$ cat src/rtl/mem_if_pkg.sv
// Shared types and constants for the memory interface unit.
package mem_if_pkg;

  typedef enum logic [1:0] {
    ST_IDLE     = 2'd0,
    ST_ACCESS   = 2'd1,
    ST_COMPLETE = 2'd2
  } mem_state_t;

  localparam int DEFAULT_TIMEOUT_CYCLES = 16;

  // Replicated across the data bus to form the value returned on a read timeout.
  localparam logic READ_ERROR_BIT = 1'b0;

endpackage

$ cat src/rtl/mfc_timeout_counter.sv
// Up-counter that bounds the ACCESS phase; flags when the count reaches TC_VALUE.
module mfc_timeout_counter #(
  parameter int WIDTH    = 8,
  parameter int TC_VALUE = 15
) (
  input  logic clk,
  input  logic rst_n,
  input  logic clear,
  input  logic enable,
  output logic terminal_count
);

  localparam logic [WIDTH-1:0] TC = WIDTH'(TC_VALUE);

  logic [WIDTH-1:0] count;

  // Clear has priority so a fresh access always starts from zero.
  always_ff @(posedge clk or negedge rst_n) begin
    if (!rst_n) begin
      count <= '0;
    end else if (clear) begin
      count <= '0;
    end else if (enable) begin
      count <= count + WIDTH'(1);
    end
  end

  assign terminal_count = (count == TC);

endmodule

$ cat src/rtl/memory_interface_unit.sv
// Memory-stage to RAM1 handshake controller with MFC timeout.
//
//   state       | meaning
//   ST_IDLE     | waiting for Mem_Request, busy low
//   ST_ACCESS   | RAM strobes active, waiting for MFC or timeout
//   ST_COMPLETE | one-cycle Mem_Done pulse (Mem_Error on timeout)
module memory_interface_unit
  import mem_if_pkg::*;
#(
  parameter int DATA_WIDTH     = 32,
  parameter int ADDR_WIDTH     = 32,
  parameter int TIMEOUT_CYCLES = DEFAULT_TIMEOUT_CYCLES
) (
  input  logic                  Clock,
  input  logic                  Reset_L,
  input  logic                  Mem_Request,
  input  logic                  Mem_Write,
  input  logic [ADDR_WIDTH-1:0] Mem_Address,
  input  logic [DATA_WIDTH-1:0] Mem_Write_Data,
  output logic [DATA_WIDTH-1:0] Mem_Read_Data,
  output logic                  Mem_Done,
  output logic                  Mem_Error,
  output logic                  Mem_Busy,
  output logic [ADDR_WIDTH-1:0] RAM1_Address,
  output logic [DATA_WIDTH-1:0] RAM1_Data_In,
  output logic                  RAM1_Read_H_Write_L,
  output logic                  RAM1_Out_Enable,
  input  logic [DATA_WIDTH-1:0] RAM1_Data_Out,
  input  logic                  RAM1_MFC
);

  mem_state_t state;
  logic       write_q;
  logic       timeout_tc;

  // Counter is held clear in IDLE and runs only while the RAM is being strobed.
  mfc_timeout_counter #(
    .WIDTH   (8),
    .TC_VALUE(TIMEOUT_CYCLES - 1)
  ) u_timeout (
    .clk           (Clock),
    .rst_n         (Reset_L),
    .clear         (state == ST_IDLE),
    .enable        (state == ST_ACCESS),
    .terminal_count(timeout_tc)
  );

  // Sequencer: all outputs are registered so the RAM strobes are glitch-free.
  always_ff @(posedge Clock or negedge Reset_L) begin
    if (!Reset_L) begin
      state               <= ST_IDLE;
      write_q             <= 1'b0;
      RAM1_Address        <= '0;
      RAM1_Data_In        <= '0;
      Mem_Read_Data       <= '0;
      Mem_Done            <= 1'b0;
      Mem_Error           <= 1'b0;
      Mem_Busy            <= 1'b0;
      RAM1_Read_H_Write_L <= 1'b1;
      RAM1_Out_Enable     <= 1'b0;
    end else begin
      Mem_Done  <= 1'b0;
      Mem_Error <= 1'b0;
      case (state)
        ST_IDLE: begin
          if (Mem_Request) begin
            write_q             <= Mem_Write;
            RAM1_Address        <= Mem_Address;
            RAM1_Data_In        <= Mem_Write_Data;
            RAM1_Out_Enable     <= ~Mem_Write;
            RAM1_Read_H_Write_L <= ~Mem_Write;
            Mem_Busy            <= 1'b1;
            state               <= ST_ACCESS;
          end
        end
        ST_ACCESS: begin
          // MFC is checked first so a same-cycle timeout loses to a real completion.
          if (RAM1_MFC || timeout_tc) begin
            if (RAM1_MFC) begin
              if (!write_q) begin
                Mem_Read_Data <= RAM1_Data_Out;
              end
            end else begin
              Mem_Error <= 1'b1;
              if (!write_q) begin
                Mem_Read_Data <= {DATA_WIDTH{READ_ERROR_BIT}};
              end
            end
            Mem_Done            <= 1'b1;
            RAM1_Out_Enable     <= 1'b0;
            RAM1_Read_H_Write_L <= 1'b1;
            state               <= ST_COMPLETE;
          end
        end
        ST_COMPLETE: begin
          Mem_Busy <= 1'b0;
          state    <= ST_IDLE;
        end
        default: begin
          Mem_Busy            <= 1'b0;
          RAM1_Out_Enable     <= 1'b0;
          RAM1_Read_H_Write_L <= 1'b1;
          state               <= ST_IDLE;
        end
      endcase
    end
  end

endmodule

$ cat config.mk
export PLATFORM = ihp-sg13g2
export DESIGN_NAME = memory_interface_unit
export DESIGN_NICKNAME = d
export VERILOG_FILES = /design/src/rtl/mem_if_pkg.sv /design/src/rtl/mfc_timeout_counter.sv /design/src/rtl/memory_interface_unit.sv
export SDC_FILE = /design/constraint.sdc
export NUM_CORES = 1
export LEC_CHECK = 0
export BUFFER_PORTS_ARGS = -buffer_cell sg13g2_buf_2
export CAP_MARGIN = 10
export CORE_MARGIN = 17
export CORE_UTILIZATION = 53
export DETAILED_ROUTE_END_ITERATION = 12
export PLACE_DENSITY = 0.95
export SETUP_SLACK_MARGIN = 0.05
export SYNTH_ARGS = -nofsm -noshare
export SYNTH_HDL_FRONTEND = slang
export SYNTH_SLANG_ARGS = --single-unit
$ cat constraint.sdc
create_clock -name Clock -period 2.7 [get_ports Clock]
set_input_delay 0 -clock Clock [delete_from_list [all_inputs] [get_ports Clock]]
set_output_delay 0 -clock Clock [all_outputs]
set_load 0.05 [all_outputs]
## Word level (Yosys, flattened, before mapping)

Cells that the tools add are included.

| cells by class | value |
|---|---|
| add/subtract/negate cells | 1 |
| eq/ne operators | 5 |
| multiplexer cells | 20 |
| bitwise gates (word level) | 4 |
| reduce and logical (&&, ||, !) cells | 8 |

Operators with widths:

| cell | count |
|---|---|
| $mux W32 | 3 |
| $mux W8 | 2 |
| $mux W1 | 9 |
| $add A8 B1 Y8 const B | 1 |
| $eq A8 B4 Y1 const B | 1 |
| $pmux W1 S3 | 2 |
| $reduce_and A2 Y1 | 3 |
| $reduce_and A3 Y1 | 2 |
| $mux W2 | 2 |
| $ne A2 B2 Y1 const B | 2 |
| $not A1 Y1 | 4 |
| $pmux W2 S2 | 1 |
| $eq A2 B1 Y1 const B | 1 |
| $eq A2 B2 Y1 const B | 1 |
| $logic_not A2 Y1 | 1 |
| $pmux W1 S2 | 1 |
| $reduce_bool A2 Y1 | 1 |
| $logic_or A1 B1 Y1 | 1 |

| word-level totals | value |
|---|---|
| bits in registers | 112 |
| bits of input ports | 101 |
| output and inout port bits | 101 |
| logic and storage cells | 49 |

## Logic depth before layout (Yosys ltp)

Gate-level depths: netlist (run 1).

| logic depth | value |
|---|---|
| depth after elaboration | 4 |
| depth in mapped cells | 6 |
| mapped depth without buffers | 4 |

## Cells and area by module

Synthesis (run 1) repeated with hierarchy kept, for this count alone.

| unflattened totals | value |
|---|---|
| cell total of the unflattened synthesis | 313 |
| area, all modules | 8,355.2 µm² |

By module, submodules not included:

| module | times used | cells each | area each (µm²) | sequential area each (µm²) |
|---|---|---|---|---|
| memory_interface_unit | 1 | 273 | 7,640.4 | 5,094.8 |
| mfc_timeout_counter | 1 | 40 | 714.9 | 391.9 |

## Worst setup path after synthesis (run 1)

Ideal clock, no wire load.

| timing path | value |
|---|---|
| kind | register -> register |
| start point | register u_timeout.count[0] |
| end point | register Mem_Read_Data[10] |
| setup time | 119 ps |
| arrival time | 935 ps |
| required time | 2,581 ps |
| slack | 1,645 ps |
| stages on the path, launching flop included | 7 |
| path buffers | 2 |
| period minus slack after synthesis | 1,055 ps |
| path through | dfrbpq_1 > nand4_1 > nor4_2 > o21ai_1 > buf_4 > buf_8 > a21o_1 |

| on the way | value |
|---|---|
| longest elaborated chain between the ends | 3 |

RTL lines:

| element | RTL line | RTL |
|---|---|---|
| start, declared | mfc_timeout_counter.sv:15 | `logic [WIDTH-1:0] count;` |
| start signal, assigned | mfc_timeout_counter.sv:24 | `count <= count + WIDTH'(1);` |
| $eq A8 B4 Y1 | mfc_timeout_counter.sv:28 | `assign terminal_count = (count == TC);` |
| $logic_or A1 B1 Y1 | memory_interface_unit.sv:78 | `if (RAM1_MFC \|\| timeout_tc) begin` |
| $reduce_and A3 Y1 (no source line) | - |  |
| end signal, assigned | memory_interface_unit.sv:81 | `Mem_Read_Data <= RAM1_Data_Out;` |
| end signal, assigned | memory_interface_unit.sv:86 | `Mem_Read_Data <= {DATA_WIDTH{READ_ERROR_BIT}};` |
| end, declared | memory_interface_unit.sv:20 | `output logic [DATA_WIDTH-1:0] Mem_Read_Data,` |

Every way passes these cells.
A chain may end at the register's enable or synchronous reset.

## Final worst setup path (run 1)

| timing path | value |
|---|---|
| start point | register state[1] |
| end point | register RAM1_Data_In[2] |

| on the way | value |
|---|---|
| longest elaborated chain between the ends | 2 |

RTL lines:

| element | RTL line | RTL |
|---|---|---|
| start, declared | memory_interface_unit.sv:32 | `mem_state_t state;` |
| start signal, assigned | memory_interface_unit.sv:51 | `state <= ST_IDLE;` |
| start signal, assigned | memory_interface_unit.sv:73 | `state <= ST_ACCESS;` |
| start signal, assigned | memory_interface_unit.sv:92 | `state <= ST_COMPLETE;` |
| $logic_not A2 Y1 | memory_interface_unit.sv:64 | `case (state)` |
| $reduce_and A2 Y1 (no source line) | - |  |
| end signal, assigned | memory_interface_unit.sv:69 | `RAM1_Data_In <= Mem_Write_Data;` |
| end, declared | memory_interface_unit.sv:25 | `output logic [DATA_WIDTH-1:0] RAM1_Data_In,` |

Every way passes these cells.

==> summary.txt, run 1 <==
Cells and area
  – Area Growth Syn to Fin: 48.3%
  – Fillers: about 470
  – Final Util: 81.0%
  – # diodes: 0
  – Nets: 760
  – Design area: 0.0121 mm²
  – Share of cells above drive strength 1: 33.8%

Setup path
  – Crit end category: flip-flop
  – Bufs and invs on worst path: 3
  – CP cell instances: buf_1, nand2b_1, nor2_2, buf_1, buf_1, mux2_1
  – Top Family by Delay on Critical Path: buffers and inverters
  – WS Path Type: flip-flop to flip-flop
  – CP max FO: 8
  – Setup crit start kind: flip-flop
  – Worst path required time: about 2.9 ns
  – CP max-delay cell: buf_1
  – Critical path arrival: 1.78 ns
  – CP max stage delay: 0.27 ns
  – Most frequent cell on the critical path: buf_1

Placement
  – DP HPWL: about 15,000 µm
  – Dpl cell area: 0.0101 mm²
  – Gp weighted congestion: between 0.6 and 0.7
  – Port bufs: 201

Timing
  – Min Hold Slack: 0.193 ns
  – RSZ-0062 raised after global routing: false
  – Min Tclk post-route: 1.57 ns
  – Maximum clock frequency: 638 MHz
  – Final Hold Fails: 0
  – Final worst-path cycle share: 58.0%
  – Clock Skew: 0.00717 ns
  – Setup tns final: 0 ns
  – Final number of setup-violating endpoints: 0
  – Relative slew slack: 87.4%
  – Worst-Margin Slew: 0.316 ns
  – Pins over their fanout limit: 1
  – Fin. max-slew vios: 0

Synth
  – Cells after Synth: ~320
  – Seq/Total Area, Yosys: 67.3%
  – Synthesized cell area: 0.00815 mm²
  – Synth warn: 1
  – Syn Area/Cell: 25.6 µm²
  – Unique cell type count in the Yosys netlist: 26
  – Synthesized Nets: 419
  – #FFs+latches synth: between 100 and 150

Die
  – Starting Density: 54.6%
  – Die Wd: ~160 µm
  – Tap cells: 0
  – DIE AREA: 0.0250 mm²
  – Core Rows: 32
  – Die Y: 158 µm
  – Core Region: approximately 0.015 mm²
  – Top Ports: 202

Run status
  – Outcome: complete, but fails checks
  – Failing checks: fanout limit

Route
  – First-pass DRT Iterations: 4
  – DR vias: 3,896
  – Post-Route WL: 22,600 µm
  – Final ANT Viol Nets: 0
  – Via/cell ratio: approximately 5.9
  – DR WL/cell: 34.4 µm
  – DRC: 0
  – DRT iter0 DRCs: about 230

Pwr
  – Max VDD drop: 0.00908 V
  – Leakage power: just over 0.3 µW
  – PD cells: 545 mW/mm²
  – Tot Pwr: between 6000 and 7000 µW

Worst hold path
  – Hold WC Path Type: primary input to flip-flop

GRT
  – Vias in the first global route: 3,986
  – Grt ovf: 0
  – GR Util All Layers: 12.1%
  – Initial antenna violation count: 0
  – Largest net degree at the start of global routing: 17
  – First-pass GRT wire length: approximately 33,000 µm

CTS
  – CTS sink count: 112
  – H-tree depth: 4
  – Post-CTS Resized: 0
  – CTS Buffer Depth: 2
  – Worst-Skew Late Latency: about 0.34 ns
  – CTS root buf: buf_4
  – Number of CTS-inserted buffers: 17
  – Clock-pin slew on the worst setup and hold paths: 0.04 ns
  – CTS tree: built

Flow run
  – Max Cap Viol: 0
-- cells in the final DEF, fill, tap and decap left out, types with 6 or more instances in the layout --
cell / instances
nand2_1: 6
mux2_1: 65
buf_1: 38
dfrbpq_1: 112
o21ai_1: 6
buf_8: 16
buf_2: 201
and2_1: 32
dlygate4sd3_1: 100
nor3_1: 6
a21o_1: 42
-- where the power goes --
group          internal [µW]  switching [µW]
sequential              3120             280
clock                    447             376
combinational            825            1530
total                   4400            2190
-- final timing paths --
kind	startpoint	end	slack [ns]	depth (start not counted)
setup / recovery	state[1]	RAM1_Data_In[2]	1.13	6
hold reg to reg	Mem_Read_Data[19]	Mem_Read_Data[19]	0.31	1
hold / removal	RAM1_MFC	Mem_Error	0.19	3
max in group asynchronous	Reset_L	Mem_Read_Data[1]	1.65	5
min in group asynchronous	Reset_L	RAM1_Data_In[24]	0.28	2
setup reg to reg	state[1]	RAM1_Data_In[2]	1.13	6
-- per-stage QoR --
stage | setup slack, ns | instances
finish | 1.13 | 657
global route | 0.976 | 657
CTS | 1.16 | 657
detailed placement | 1.17 | 540
global placement | 1.24 | 540
floorplan | 1.65 | 318
-- Yosys cell counts (all sizes together) --
master / n / area, µm²
a21o: 42 / 533
a21oi: 5 / 45.4
a22oi: 1 / 10.8
and2: 32 / 290
and4: 1 / 14.5
buf: 17 / 189
dfrbpq: 112 / 5490
inv: 5 / 27.2
mux2: 66 / 1200
nand2: 6 / 43.5
nand2b: 5 / 45.4
nand3: 2 / 18.1
nand4: 2 / 21.8
nor2: 3 / 25.4
nor2b: 2 / 18.1
nor3: 7 / 70.8
nor4: 1 / 21.8
o21ai: 6 / 54.4
or2: 2 / 18.1
or3: 1 / 12.7
-- layer usage --
layer | wire, µm | global-route usage, % | vias up
Metal2 | 12500 | 33.3 | 1864
Metal4 | 1200 | 1.40 | 0
Metal1 | - | - | 1881
Metal3 | 8840 | 15.9 | 151
Metal5 | 0 | 0 | -
-- registers in the layout, indices dropped and copies added, names as in the netlist --
register	cells
Mem_Done	1
RAM1_Address	32
Mem_Busy	1
Mem_Read_Data	32
RAM1_Out_Enable	1
u_timeout.count	8
state	2
write_q	1
Mem_Error	1
RAM1_Data_In	32
RAM1_Read_H_Write_L	1
-- kinds of logic (layout without fill, tap and decap cells) --
logic type,after synthesis,count (layout),synth area share [%]
flops,112,112,67.3
mux,66,66,14.7
simple gates,64,64,7.37
compound gates,54,54,7.91
buf+inv,22,361,2.65
-- layout make-up --
cell class	count	area, µm²	area share [%]
repair buffers	339	3730	30.9
inverters	5	27.2	0.225
multi-input cells	184	2440	20.2
flip-flops and latches	112	5490	45.4
clock buffers	17	392	3.24
-- worst min-delay path, delay by kind of cell --
kind          cells  cell delay (ns)
simple gates      1             0.05
buf+inv           2             0.44
-- repair_timing --
| item | CTS | global route |
|---|---|---|
| setup buffers | 0 | 0 |
| hold buffers | 100 | 0 |
| hold endpoints to repair | 108 | 0 |
Power figures use the tool's default switching activity.
==> inputs of run 2 (changes only) <==
CORE_UTILIZATION = 49   (was 53)
PLACE_DENSITY = 0.91   (was 0.95)
clock period = 1.5 ns   (was 2.7 ns; I/O delays follow)
==> run 2 against run 1 <==
  * The run still ends with fanout limit unresolved
  * Sequential power up 79%
  * Clock-buffer cell count stayed put
  * Setup slack worse by 0.96 ns
  * Critical path depth stayed put
  * Critical endpoint is now Mem_Read_Data[12]
  * Highest routed layer unchanged
==> summary.txt, run 2 (synthesis results as in run 1) <==
Timing
  – Worst-Margin Slew: 0.293 ns (was 0.316 ns)
  – RSZ-0062 raised after global routing: false (unchanged)
  – Clock Skew: 0.00425 ns (was 0.00717 ns)
  – Maximum clock frequency: 756 MHz (was 638 MHz)
  – Min Tclk post-route: 1.32 ns (was 1.57 ns)
  – Final Hold Fails: 0 (unchanged)
  – Final number of setup-violating endpoints: 0 (unchanged)
  – Relative slew slack: 88.3% (was 87.4%)
  – Pins over their fanout limit: 1 (unchanged)
  – Final worst-path cycle share: 88.2% (was 58.0%)
  – Fin. max-slew vios: 0 (unchanged)
  – Setup tns final: 0 ns (unchanged)

Cells and area
  – Nets: 770 (was 760)
  – # diodes: 0 (unchanged)
  – Area of the multi-input gates: 0.00244 mm² (unchanged)
  – Commonest cells after routing, fill and taps aside: 204 x buf_2, 112 x dfrbpq_1, 99 x dlygate4sd3_1 (was 201 x buf_2, 112 x dfrbpq_1, 100 x dlygate4sd3_1)
  – Top Registers: Mem_Read_Data (32), RAM1_Address (32), RAM1_Data_In (32) (unchanged)
  – Post-Layout Cell Count: 667 (was 657)
  – Fillers: 571 (was 467)
  – FF/Latch Area: 0.00549 mm² (unchanged)
  – Commonest non-fill, non-tap cell in the layout: buf_2 (unchanged)
  – Share of cells above drive strength 1: 34.2% (was 33.8%)
  – Area Growth Syn to Fin: 49.5% (was 48.3%)

Run status
  – Failing checks: fanout limit (unchanged)
  – Outcome: complete, but fails checks (unchanged)

GRT
  – GRT Max-Usage Layer: Metal2 (unchanged)
  – GR Util All Layers: 11.0% (was 12.1%)
  – Metal4 GRT Util: 1.13% (was 1.40%)
  – Metal2 usage in global routing: 30.3% (was 33.3%)
  – Initial antenna violation count: 0 (unchanged)
  – Grt ovf: 0 (unchanged)
  – Vias in the first global route: 4,039 (was 3,986)
  – First-pass GRT wire length: 32,000 µm (was 32,800 µm)
  – GR Layer Usage Metal3: 14.6% (was 15.9%)
  – Largest net degree at the start of global routing: 17 (unchanged)

Pwr
  – Max VDD drop: 0.00656 V (was 0.00908 V)
  – Switching share of power: 32.7% (was 33.2%)
  – Combinational group share of total power: 36.0% (was 35.8%)
  – Internal cell power: 7940 µW (was 4400 µW)
  – NetSw: 3860 µW (was 2190 µW)
  – PD cells: 969 mW/mm² (was 545 mW/mm²)
  – Leakage power: 0.373 µW (was 0.308 µW)
  – Sequential power share: 51.7% (about the same)
  – Clk pwr share: 12.3% (was 12.5%)

Route
  – First-pass DRT Iterations: 4 (unchanged)
  – DRT iter0 DRCs: 191 (was 232)
  – Post-Route WL: 21,700 µm (was 22,600 µm)
  – Final ANT Viol Nets: 0 (unchanged)
  – DR vias: 3,907 (was 3,896)
  – Via/cell ratio: 5.86 (was 5.93)
  – DR WL/cell: 32.6 µm (was 34.4 µm)
  – DRC: 0 (unchanged)

Flow run
  – Max Cap Viol: 0 (unchanged)

CTS
  – Clock-pin slew on the worst setup and hold paths: 0.04 ns (about the same)
  – CTS tree: built (unchanged)
  – CTS sink count: 112 (unchanged)
  – H-tree depth: 4 (unchanged)
  – Worst-Skew Late Latency: 0.33 ns (was 0.34 ns)
  – CTS Buffer Depth: 2 (unchanged)
  – Number of CTS-inserted buffers: 17 (unchanged)
  – CTS root buf: buf_4 (unchanged)
  – Post-CTS Resized: 0 (unchanged)

Setup path
  – Critical path arrival: 1.54 ns (was 1.78 ns)
  – Critical path origin: u_timeout.count[0] (was state[1])
  – Flop-to-flop setup slack: 0.18 ns (was 1.13 ns)
  – Crit end category: flip-flop (unchanged)
  – WS Path Type: flip-flop to flip-flop (unchanged)
  – Worst Reg-to-Reg Cells: 6 (unchanged)
  – Setup crit start kind: flip-flop (unchanged)
  – Reg2reg start: u_timeout.count[0] (was state[1])
  – Worst R2R End: Mem_Read_Data[12] (was RAM1_Data_In[2])
  – Worst path required time: 1.71 ns (was 2.92 ns)
  – CP max FO: 8 (unchanged)

Die
  – Core Rows: 33 (was 32)
  – Tap cells: 0 (unchanged)
  – Top Ports: 202 (unchanged)
  – DIE AREA: 0.0265 mm² (was 0.0250 mm²)
  – Die Y: 163 µm (was 158 µm)
  – Die Wd: 163 µm (was 158 µm)
  – Starting Density: 50.8% (was 54.6%)
  – Core Region: 0.0160 mm² (was 0.0149 mm²)

Worst hold path
  – Hold WC Path Type: primary input to async pin (was primary input to flip-flop)

Placement
  – Placed Instances: 548 (was 540)
  – Port bufs: 201 (unchanged)
  – Gp weighted congestion: 0.581 (was 0.604)
  – DP HPWL: 14,300 µm (was 14,600 µm)
run 2: final cells by class:
type,instances,area share [%]
flip-flops and latches,112,45.0
inverters,5,0.223
multi-input cells,184,20.1
repair buffers,349,31.5
clock buffers,17,3.22
run 2: worst max-delay path by stage:
| stage | endpoint | depth (start not counted) | slack, ns |
|---|---|---|---|
| after floorplan | Mem_Read_Data[10] | 6 | 0.45 |
| after CTS | Mem_Read_Data[8] | 5 | 0.08 |
| after detailed placement | Mem_Read_Data[9] | 5 | 0.11 |
| after global placement | Mem_Read_Data[7] | 5 | 0.19 |
| final | Mem_Read_Data[12] | 6 | 0.18 |
| after global routing | Mem_Read_Data[12] | 6 | 0.06 |
run 2: critical path, stage by stage (launching register included):
cell	delay, ns
dfrbpq_1	0.26
nand4_1	0.22
nor4_2	0.22
o21ai_1	0.11
buf_4	0.11
buf_1	0.13
a21o_1	0.15
run 2: power groups by stage:
stage / Sequential [µW] / Combinational, µW / Clock, µW
after floorplan: 7830 / 931 / 0
after global placement: 6060 / 3940 / 0
after detailed placement: 6110 / 4010 / 0
after CTS: 6070 / 4180 / 1470
after global routing: 6180 / 4430 / 1590
final: 6100 / 4250 / 1460
run 2: per-layer routing:
metal	wire length [µm]	up-vias
Metal5	0	-
Metal4	1190	0
Metal3	8140	138
Metal2	12400	1870
Metal1	-	1899
run 2: metrics by stage:
step | util (%) | hold WS [ns] | power (µW) | worst slack, ns | cell area, µm²
after floorplan | - | 0.0587 | 8760 | 0.445 | 8150
after global placement | 63.2 | 0.155 | 10000 | 0.194 | 10100
after detailed placement | 63.2 | 0.156 | 10100 | 0.110 | 10100
after CTS | 75.7 | 0.0207 | 11700 | 0.0848 | 12200
after global routing | 75.9 | 0.0193 | 12200 | 0.0601 | 12200
final | 75.9 | 0.0231 | 11800 | 0.176 | 12200
run 2: timing repair:
action / 4_1_cts / 5_1_grt
setup endpoints to repair: 0 / 29
setup buffers: 0 / 3
hold buffers: 99 / 0
endpoints found under the hold margin: 104 / 0
==> inputs of run 3 (changes only) <==
MAX_ROUTING_LAYER = Metal4   (was not set)
SETUP_SLACK_MARGIN = 0.5   (was 0.05)
==> run 3 against run 2 <==
  * The run still ends with fanout limit unresolved
  * Maximum frequency grew 16%
  * Cell count rose by 5.8%
  * Global-route usage grew 4.3 points
  * Clock power is 12% higher
  * Sequential share of layout area shrank 2.1 points
  * Die area unchanged
  * Worst hold slack gained 0.19 ns
  * Clock skew grew 0.0014 ns
  * Combinational power increased by 5.2%
  * Sequential power about the same
  * Register-to-register slack better by 0.18 ns
  * Largest power group unchanged
  * Highest routed layer unchanged
==> summary.txt, run 3 (synthesis results as in run 1) <==
Cells and area
  – Top Registers: Mem_Read_Data (32), RAM1_Address (32), RAM1_Data_In (32) (unchanged)
  – Commonest non-fill, non-tap cell in the layout: buf_2 (unchanged)
  – # diodes: 0 (unchanged)
  – Share of cells above drive strength 1: 36.8% (was 34.2%)
  – Nets: 794 (was 770)
  – Fillers: 521 (was 571)
  – Area Growth Syn to Fin: 57.2% (was 49.5%)
  – Commonest cells after routing, fill and taps aside: 211 x buf_2, 106 x dfrbpq_1, 100 x dlygate4sd3_1 (was 204 x buf_2, 112 x dfrbpq_1, 99 x dlygate4sd3_1)

Timing
  – Maximum clock frequency: 878 MHz (was 756 MHz)
  – RSZ-0062 raised after global routing: true (was false)
  – Final Hold Fails: 0 (unchanged)
  – Clock Skew: 0.00564 ns (was 0.00425 ns)
  – Worst-Margin Slew: 0.241 ns (was 0.293 ns)
  – Relative slew slack: 90.4% (was 88.3%)
  – Final worst-path cycle share: 75.9% (was 88.2%)
  – Min Tclk post-route: 1.14 ns (was 1.32 ns)
  – Fin. max-slew vios: 0 (unchanged)
  – Pins over their fanout limit: 1 (unchanged)
  – Min Hold Slack: 0.210 ns (was 0.0231 ns)
  – Setup tns final: 0 ns (unchanged)
  – Final number of setup-violating endpoints: 0 (unchanged)

Die
  – Tap cells: 0 (unchanged)
  – Top Ports: 202 (unchanged)
  – Die Wd: 163 µm (unchanged)
  – Starting Density: 50.8% (unchanged)
  – Core Region: 0.0160 mm² (unchanged)
  – Core Rows: 33 (unchanged)
  – DIE AREA: 0.0265 mm² (unchanged)
  – Die Y: 163 µm (unchanged)

CTS
  – H-tree depth: 4 (unchanged)
  – Worst-Skew Late Latency: 0.34 ns (was 0.33 ns)
  – CTS sink count: 112 (unchanged)
  – Clock-pin slew on the worst setup and hold paths: 0.04 ns (about the same)
  – CTS Buffer Depth: 2 (unchanged)
  – Number of CTS-inserted buffers: 17 (unchanged)
  – CTS tree: built (unchanged)
  – CTS root buf: buf_4 (unchanged)

Setup path
  – Critical path arrival: 1.36 ns (was 1.54 ns)
  – Setup crit start kind: flip-flop (unchanged)
  – Reg2reg start: u_timeout.count[3] (was u_timeout.count[0])
  – WS Path Type: flip-flop to flip-flop (unchanged)
  – CP max FO: 8 (unchanged)
  – Worst path required time: 1.73 ns (was 1.71 ns)
  – Crit end category: flip-flop (unchanged)
  – Worst Reg-to-Reg Cells: 6 (unchanged)
  – Flop-to-flop setup slack: 0.36 ns (was 0.18 ns)
  – Worst R2R End: Mem_Read_Data[21] (was Mem_Read_Data[12])

Pwr
  – Sequential power share: 50.0% (was 51.7%)
  – Leakage power: 0.346 µW (was 0.373 µW)
  – Switching share of power: 32.5% (was 32.7%)
  – NetSw: 3960 µW (was 3860 µW)
  – Internal cell power: 8240 µW (was 7940 µW)
  – Clk pwr share: 13.4% (was 12.3%)
  – Combinational group share of total power: 36.6% (was 36.0%)
  – Max VDD drop: 0.00836 V (was 0.00656 V)
  – PD cells: 952 mW/mm² (was 969 mW/mm²)

Route
  – First-pass DRT Iterations: 4 (unchanged)
  – Via/cell ratio: 5.67 (was 5.86)
  – DR WL/cell: 31.0 µm (was 32.6 µm)
  – DRT iter0 DRCs: 231 (was 191)
  – Final ANT Viol Nets: 0 (unchanged)
  – DRC: 0 (unchanged)
  – DR vias: 4,005 (was 3,907)
  – Post-Route WL: 21,900 µm (was 21,700 µm)

GRT
  – Grt ovf: 0 (unchanged)
  – Initial antenna violation count: 0 (unchanged)
  – GR Util All Layers: 15.3% (was 11.0%)
  – Vias in the first global route: 4,231 (was 4,039)
  – First-pass GRT wire length: 32,600 µm (was 32,000 µm)
  – Largest net degree at the start of global routing: 17 (unchanged)

Run status
  – Failing checks: fanout limit (unchanged)
  – Outcome: complete, but fails checks (unchanged)

Worst hold path
  – Hold EP: Mem_Error
  – Hold path start: RAM1_MFC
  – Hold path depth: 3
  – Hold WC Path Type: primary input to flip-flop (was primary input to async pin)

Placement
  – DP HPWL: 14,100 µm (was 14,300 µm)
  – Gp weighted congestion: 0.748 (was 0.581)
  – Port bufs: 201 (unchanged)

Flow run
  – Max Cap Viol: 0 (unchanged)
==> run 3: cell count changes in the layout (fill, tap and decap cells not counted), moves of 2 or more <==
cell      change
buf_1        +17
buf_16        +2
buf_2         +7
buf_8        +13
dfrbpq_1      -6
dfrbpq_2      +6
nand2b_1      -2
nand2b_2      +2
==> run 3: metal layers <==
layer	part of all wire (%)	track usage [%]	up-vias	routed length, µm
Metal5	0	-	-	0
Metal4	3.3	0.103	0	719
Metal3	37	14.7	101	8090
Metal2	60	31.2	1943	13100
Metal1	-	-	1961	-
==> run 3: critical path, cell delays in order, from the launching register on <==
cell      delay [ns]
dfrbpq_2        0.19
nand4_1         0.17
nor4_2          0.19
o21ai_1         0.15
buf_4           0.13
buf_8           0.09
a21o_1          0.11
==> run 3: layout make-up <==
cell class                      count  area, µm²  share of cell area (%)
Inverter                            5       32.7                   0.255
Clock buffer                       32        501                    3.91
Timing Repair Buffer              373       4310                    33.6
Sequential cell                   112       5500                    42.9
Multi-Input combinational cell    184       2470                    19.3
==> run 3: what timing repair did <==
| item | 4_1_cts | 5_1_grt |
|---|---|---|
| setup buffers | 23 | 5 |
| endpoints found under the hold margin | 105 | 0 |
| gates cloned | 0 | 0 |
| pin swaps | 36 | 5 |
| endpoints found under the setup margin | 85 | 110 |
| gates resized for setup | 32 | 20 |
| hold buffers | 100 | 0 |
==> run 3: power groups by stage <==
stage | registers, µW | logic, µW | clock network (µW)
finish | 6090 | 4470 | 1630
global route | 6190 | 4650 | 1770
CTS | 6050 | 4330 | 1650
detailed placement | 6100 | 4010 | 0
global placement | 6060 | 3930 | 0
floorplan | 7830 | 931 | 0
==> run 3: per-stage QoR <==
step | utilization (%) | power (µW) | setup slack (ns) | cells | instance area, µm²
6_report | 79.8 | 12200 | 0.361 | 706 | 12800
5_1_grt | 79.8 | 12600 | 0.276 | 706 | 12800
4_1_cts | 78.7 | 12000 | 0.404 | 701 | 12600
3_5_place_dp | 63.1 | 10100 | 0.141 | 546 | 10100
3_3_place_gp | 63.1 | 9980 | 0.263 | 545 | 10100
2_1_floorplan | - | 8760 | 0.496 | 318 | 8150
==> run 3: how the worst max path moves through the flow <==
stage	startpoint	to	slack, ns	cells past startpoint
floorplan	u_timeout.count[0]	Mem_Read_Data[10]	0.50	6
global placement	u_timeout.count[0]	Mem_Read_Data[1]	0.26	5
detailed placement	u_timeout.count[0]	Mem_Read_Data[9]	0.14	6
CTS	u_timeout.count[3]	Mem_Read_Data[27]	0.40	6
global route	u_timeout.count[3]	Mem_Read_Data[20]	0.28	6
finish	u_timeout.count[3]	Mem_Read_Data[21]	0.36	6
